$ cat src/rtl/tick_gen.sv
// Tick generator: edge-triggered start/stop/step control of a divide-by-(div+1) enable pulse.
// Zero latency from state to eu; no backpressure, eu is a plain single-cycle enable.
module tick_gen (
  input  logic       clock,
  input  logic       reset_,
  input  logic       start,
  input  logic       stop,
  input  logic       step,
  input  logic [7:0] div,
  output logic       eu,
  output logic       running
);

  typedef enum logic [1:0] {
    IDLE = 2'd0,
    RUN  = 2'd1,
    STEP = 2'd2
  } state_t;

  state_t     state_q;
  logic [7:0] cnt_q;
  logic       start_q;
  logic       stop_q;
  logic       step_q;

  logic start_edge;
  logic stop_edge;
  logic step_edge;

  assign start_edge = start & ~start_q;
  assign stop_edge  = stop  & ~stop_q;
  assign step_edge  = step  & ~step_q;

  // div feeds the compare directly so a mid-run change takes effect in the same cycle.
  assign eu      = ((state_q == RUN) && (cnt_q >= div)) || (state_q == STEP);
  assign running = (state_q == RUN);

  always_ff @(posedge clock or negedge reset_) begin
    if (!reset_) begin
      state_q <= IDLE;
      cnt_q   <= 8'd0;
      start_q <= 1'b0;
      stop_q  <= 1'b0;
      step_q  <= 1'b0;
    end else begin
      start_q <= start;
      stop_q  <= stop;
      step_q  <= step;
      case (state_q)
        IDLE: begin
          cnt_q <= 8'd0;
          if (stop_edge) begin
            state_q <= IDLE;
          end else if (start_edge) begin
            state_q <= RUN;
          end else if (step_edge) begin
            state_q <= STEP;
          end
        end
        RUN: begin
          if (stop_edge) begin
            state_q <= IDLE;
            cnt_q   <= 8'd0;
          end else if (cnt_q >= div) begin
            cnt_q <= 8'd0;
          end else begin
            cnt_q <= cnt_q + 8'd1;
          end
        end
        STEP: begin
          state_q <= IDLE;
          cnt_q   <= 8'd0;
        end
        default: begin
          state_q <= IDLE;
          cnt_q   <= 8'd0;
        end
      endcase
    end
  end

endmodule
$ cat config.mk
export PLATFORM = asap7
export DESIGN_NAME = tick_gen
export DESIGN_NICKNAME = d
export VERILOG_FILES = /design/src/rtl/tick_gen.sv
export SDC_FILE = /design/constraint.sdc
export NUM_CORES = 1
export LEC_CHECK = 0
export BUFFER_PORTS_ARGS = -buffer_cell BUFx2_ASAP7_75t_R
export CELL_PAD_IN_SITES_DETAIL_PLACEMENT = 1
export CELL_PAD_IN_SITES_GLOBAL_PLACEMENT = 1
export CORE_MARGIN = 1
export CORE_UTILIZATION = 39
export CORNER = TC
export DETAILED_ROUTE_END_ITERATION = 10
export GPL_ROUTABILITY_DRIVEN = 0
export GPL_TIMING_DRIVEN = 0
export PLACE_DENSITY_LB_ADDON = 0.1
export SLEW_MARGIN = 20
export SYNTH_ARGS = -nofsm -noshare
export SYNTH_HDL_FRONTEND = slang
export SYNTH_SLANG_ARGS = --single-unit
$ cat constraint.sdc
# times in ps, capacitances in fF
create_clock -name clock -period 270 [get_ports clock]
set_input_delay 40.5 -clock clock [delete_from_list [all_inputs] [get_ports clock]]
set_output_delay 40.5 -clock clock [all_outputs]
set_load 5 [all_outputs]
-- After elaboration in Yosys (flattened, before gate mapping)
Cells that the tools add are included.
- $add $sub $neg: 1
- order comparisons: 1
- eq/ne operators: 4
- mux-type cells: 8
- bitwise operators: 6
- reductions and logical operators: 4
- operator list (cell ; count):
    two-way mux 8 bit ; 3
    adder 8 x 1 -> 8 bit (second input constant) ; 1
    greater-or-equal comparator 8 bit ; 1
    two-way mux 2 bit ; 4
    != test 4 bit (second input constant) ; 1
    one-hot mux 2 bit (2 select lines) ; 1
    AND 1 bit ; 3
    inverter 1 bit ; 3
    == test 2 x 1 -> 1 bit (second input constant) ; 1
    == test 2 bit (second input constant) ; 1
    logical NOT 2 bit ; 1
    != test 2 x 1 -> 1 bit (second input constant) ; 1
    AND reduction 2 bit ; 1
    logical AND 1 bit ; 1
    logical OR 1 bit ; 1
- register bits after elaboration: 13
- input bits: 13
- output and inout bits: 2
- word-level logic and storage cells: 29

-- Longest topological paths before layout
- word-level depth: 6
- depth in mapped cells: 5
- gate-level depth less buffers: 5

-- Worst setup path before layout
Ideal clock, no wire load.
- path kind: reg2out
- start point: reg cnt_q[1]
- end point: out eu
- arrival time: 237.0 ps
- required time: 229.5 ps
- path slack: -7.5 ps
- cell stages (with the launch flop): 6
- path buffers: 0
- path through: DFFASRHQNx1 > OA211x2 > AO221x1 > OA22x2 > OA211x2 > OAI21x1
- cells in the longest elaborated chain, start to end: 3
- ends and longest elaborated chain (what ; line ; RTL):
    start: declaration ; 21 ; logic [7:0] cnt_q;
    start signal: assignment ; 67 ; cnt_q <= cnt_q + 8'd1;
    greater-or-equal comparator 8 bit ; 35 ; assign eu = ((state_q == RUN) && (cnt_q >= div)) || (state_q == STEP);
    logical AND 1 bit ; 35 ;
    logical OR 1 bit ; 35 ;
    end: declaration ; 10 ; output logic eu,
Every way passes these cells.

-- Final worst setup path
- start point: reg cnt_q[2]
- end point: out eu
The elaborated chain is that of the path after synthesis.

==> impl_metrics.json <==
{
  "cp_data_arrival_time_ps": 282,
  "powerDensity_nw_per_um2": 7060,
  "gr-usage-m4": 0.0230,
  "yosys-top-cells-area": "DFFASRHQNx1, XOR2x2, NAND2x1, AND3x1, OA211x2",
  "synth-simple-area-share": 0.232,
  "p_leak_nw": 10.2,
  "slew_viol_final": 0,
  "path_cells": "OA211x2 > AO221x1 > OA22x2 > OA211x2 > OAI21x1 > BUFx3",
  "m2_usage": 0.108,
  "synthXorXnorAreaFrac": 0.122,
  "cts-root-buf": "BUFx2",
  "remaining_drc_errors": 0,
  "boundaryPins": 15,
  "placed_cell_area_um2": 13.1,
  "initial_core_util": 0.422,
  "first_iter_violations": 28,
  "setup_viol_count_final": 1,
  "synthFlopType": "DFFASRHQNx1",
  "path_clk_slew_ps": 26,
  "period_minus_slack_ps": 322,
  "crit_path_max_incr_delay_ps": 72,
  "die_x_um": 7.19,
  "critPathLaunchType": "register",
  "synth_area_per_cell_um2": 0.162,
  "cts.sinks": 13,
  "outcome": "complete, but fails checks",
  "utilization": 0.578,
  "netlist_area_um2": 10.5,
  "ys.warnings.count": 1,
  "die_h_um": 7.19,
  "synthAdderAreaFrac": 0.0125,
  "skew_ps": 3.40,
  "insertion_delay_ps": 43,
  "viasPerCell": 5.33,
  "fin_crit_sh": 1.19,
  "cts_buffers": 3,
  "required_ps": 230,
  "rsz0062_at_grt": "true",
  "coreArea_um2": 24.9,
  "crit_fanout": 4,
  "async_reset_ff_frac": 1.00,
  "finalHoldViolCount": 0,
  "place_ws_ps": -28.8,
  "violations": "setup timing",
  "dieArea_um2": 51.7,
  "num_vias": 762,
  "antenna-diode-count": 0,
  "grt_max_degree": 14,
  "synthCells": 65,
  "ys_ff_latch": 13,
  "cp-startpoint": "cnt_q[2]",
  "irDropWorstVdd_uv": 2500,
  "drv_cap": 0,
  "drive_gt1_frac": 0.486,
  "wirelength_um": 212,
  "crit_top_cell": "OA211x2",
  "crit_type": "register to output pin",
  "grt_util_all_layers": 0.0584,
  "fmax_mhz": 3100,
  "endpoint_kind": "output pin",
  "synth_comb_area_leader": "simple AND/OR/NAND/NOR gates",
  "ys_types": 22,
  "antenna_left": 0,
  "row_count": 18,
  "globalRoutem3Util": 0.127,
  "critPathSlowestCell": "DFFASRHQNx1",
  "port_buffers": 14,
  "max_slew_margin": 0.821,
  "grt-ovfl-total": 0,
  "area_growth_pct": 37.0,
  "post-dp-hpwl_um": 161,
  "rr_startpoint": "cnt_q[1]",
  "seq_area_frac_synth": 0.469,
  "setup_slack_ps": -52.4,
  "busiest_layer": "M3",
  "drtPass1Iterations": 2,
  "clock_path_buffers": 2,
  "grt_pass1_wl_um": 361,
  "synth.top_cell.area_share": 0.469,
  "synth_compound_area_frac": 0.144,
  "hold_path_class": "input pin to asynchronous set/reset pin",
  "h-tree-depth": 1,
  "post-synth-top-area-cell": "DFFASRHQNx1",
  "wl_per_cell_um": 1.48,
  "fin_area_um2": 14.4,
  "worst_pin_slew_ps": 57.1,
  "grt_pass1_vias": 814,
  "cts_tree": "built",
  "nNetsFinal": 121
}
==> critical path: cells and delay by family (launching register included) <==
family	cells	cell delay, ps
AOI/OAI and AO/OA	5	142
buffers and inverters	1	25
DFF	1	72
==> final cells by class <==
class                      instances  area (um^2)
tie                               13        0.569
multi-input combinational         47         5.37
inverter                           4        0.175
fill                             181         10.5
timing repair buffer              26         2.03
tap                               36         1.05
sequential                        13         4.93
clock buffer                       4        0.292
==> cells in the final DEF (no fill, tap or decap) <==
cell,instances
AO221x1,1
AND2x4,1
OR2x2,2
OR4x1,2
NAND2x1,7
OA211x2,3
DFFASRHQNx1,13
XNOR2x2,2
MAJx2,1
AND4x1,1
INVx1,4
OA22x2,2
AND5x1,2
AOI21x1,1
AOI211x1,1
OA21x2,2
XOR2x2,6
OAI21x1,2
TIEHIx1,13
AND2x2,3
BUFx3,9
AND3x1,5
OR3x1,3
BUFx2,21
==> sequential cells by signal (all words and copies together), names as in the netlist <==
| signal | count |
|---|---|
| cnt_q | 8 |
| start_q | 1 |
| state_q | 2 |
| step_q | 1 |
| stop_q | 1 |
==> per-stage QoR <==
stage	power (mW)	setup TNS [ps]	hold WS [ps]	instances
floorplan	0.0578	-7.48	19.3	77
global placement	0.0651	-27.9	47.4	127
detailed placement	0.0653	-32.5	47.8	127
CTS	0.101	-53.0	0.680	141
global route	0.105	-66.2	11.1	143
finish	0.102	-52.4	10.8	143
==> power by group <==
| part | switching (mW) | leakage [nW] | internal, mW |
|---|---|---|---|
| Combinational | 0.0135 | 7.97 | 0.0134 |
| Sequential | 0.00163 | 2.00 | 0.0391 |
| Clock | 0.0191 | 0.273 | 0.0150 |
==> repair_timing <==
action / CTS / global route
setup buffers: 7 / 2
setup endpoints to repair: 2 / 2
hold buffers: 3 / 1
pin swaps: 7 / 3
resized for setup: 1 / 0
endpoints found under the hold margin: 15 / 1
==> final timing paths <==
kind,endpoint,slack [ps],depth (start not counted)
worst min-delay path,stop_q,11,2
worst max register to register,cnt_q[7],3,6
worst max-delay path,eu,-52,6
max in group asynchronous,cnt_q[3],239,2
worst min register to register,state_q[1],63,1
min in group clock,start_q,15,2
==> synth_stat cells, types with 2 or more instances <==
master	instances
OA211x2	3
OR3x1	3
OR2x2	2
DFFASRHQNx1	13
XOR2x2	6
NAND2x1	7
OA22x2	2
AND2x2	3
AND5x1	2
OR4x1	2
OAI21x1	2
XNOR2x2	2
OA21x2	2
AND3x1	5
INVx1	4
==> kinds of logic (layout without fill, tap and decap cells) <==
| family | Yosys count | in the layout |
|---|---|---|
| AO/OA/AOI/OAI | 12 | 12 |
| XOR/XNOR | 8 | 8 |
| adder cells (fa/ha/maj) | 1 | 1 |
| buffers and inverters | 4 | 34 |
| flip-flops | 13 | 13 |
| other | 1 | 13 |
| AND/OR/NAND/NOR | 26 | 26 |
==> per-layer routing <==
layer | routed length, um | up-vias
M3 | 114 | 40
M2 | 71 | 408
M7 | 0 | -
M6 | 0 | 0
M5 | 10 | 0
M4 | 15 | 13
M1 | - | 301
(Power assumes the default switching activity.)
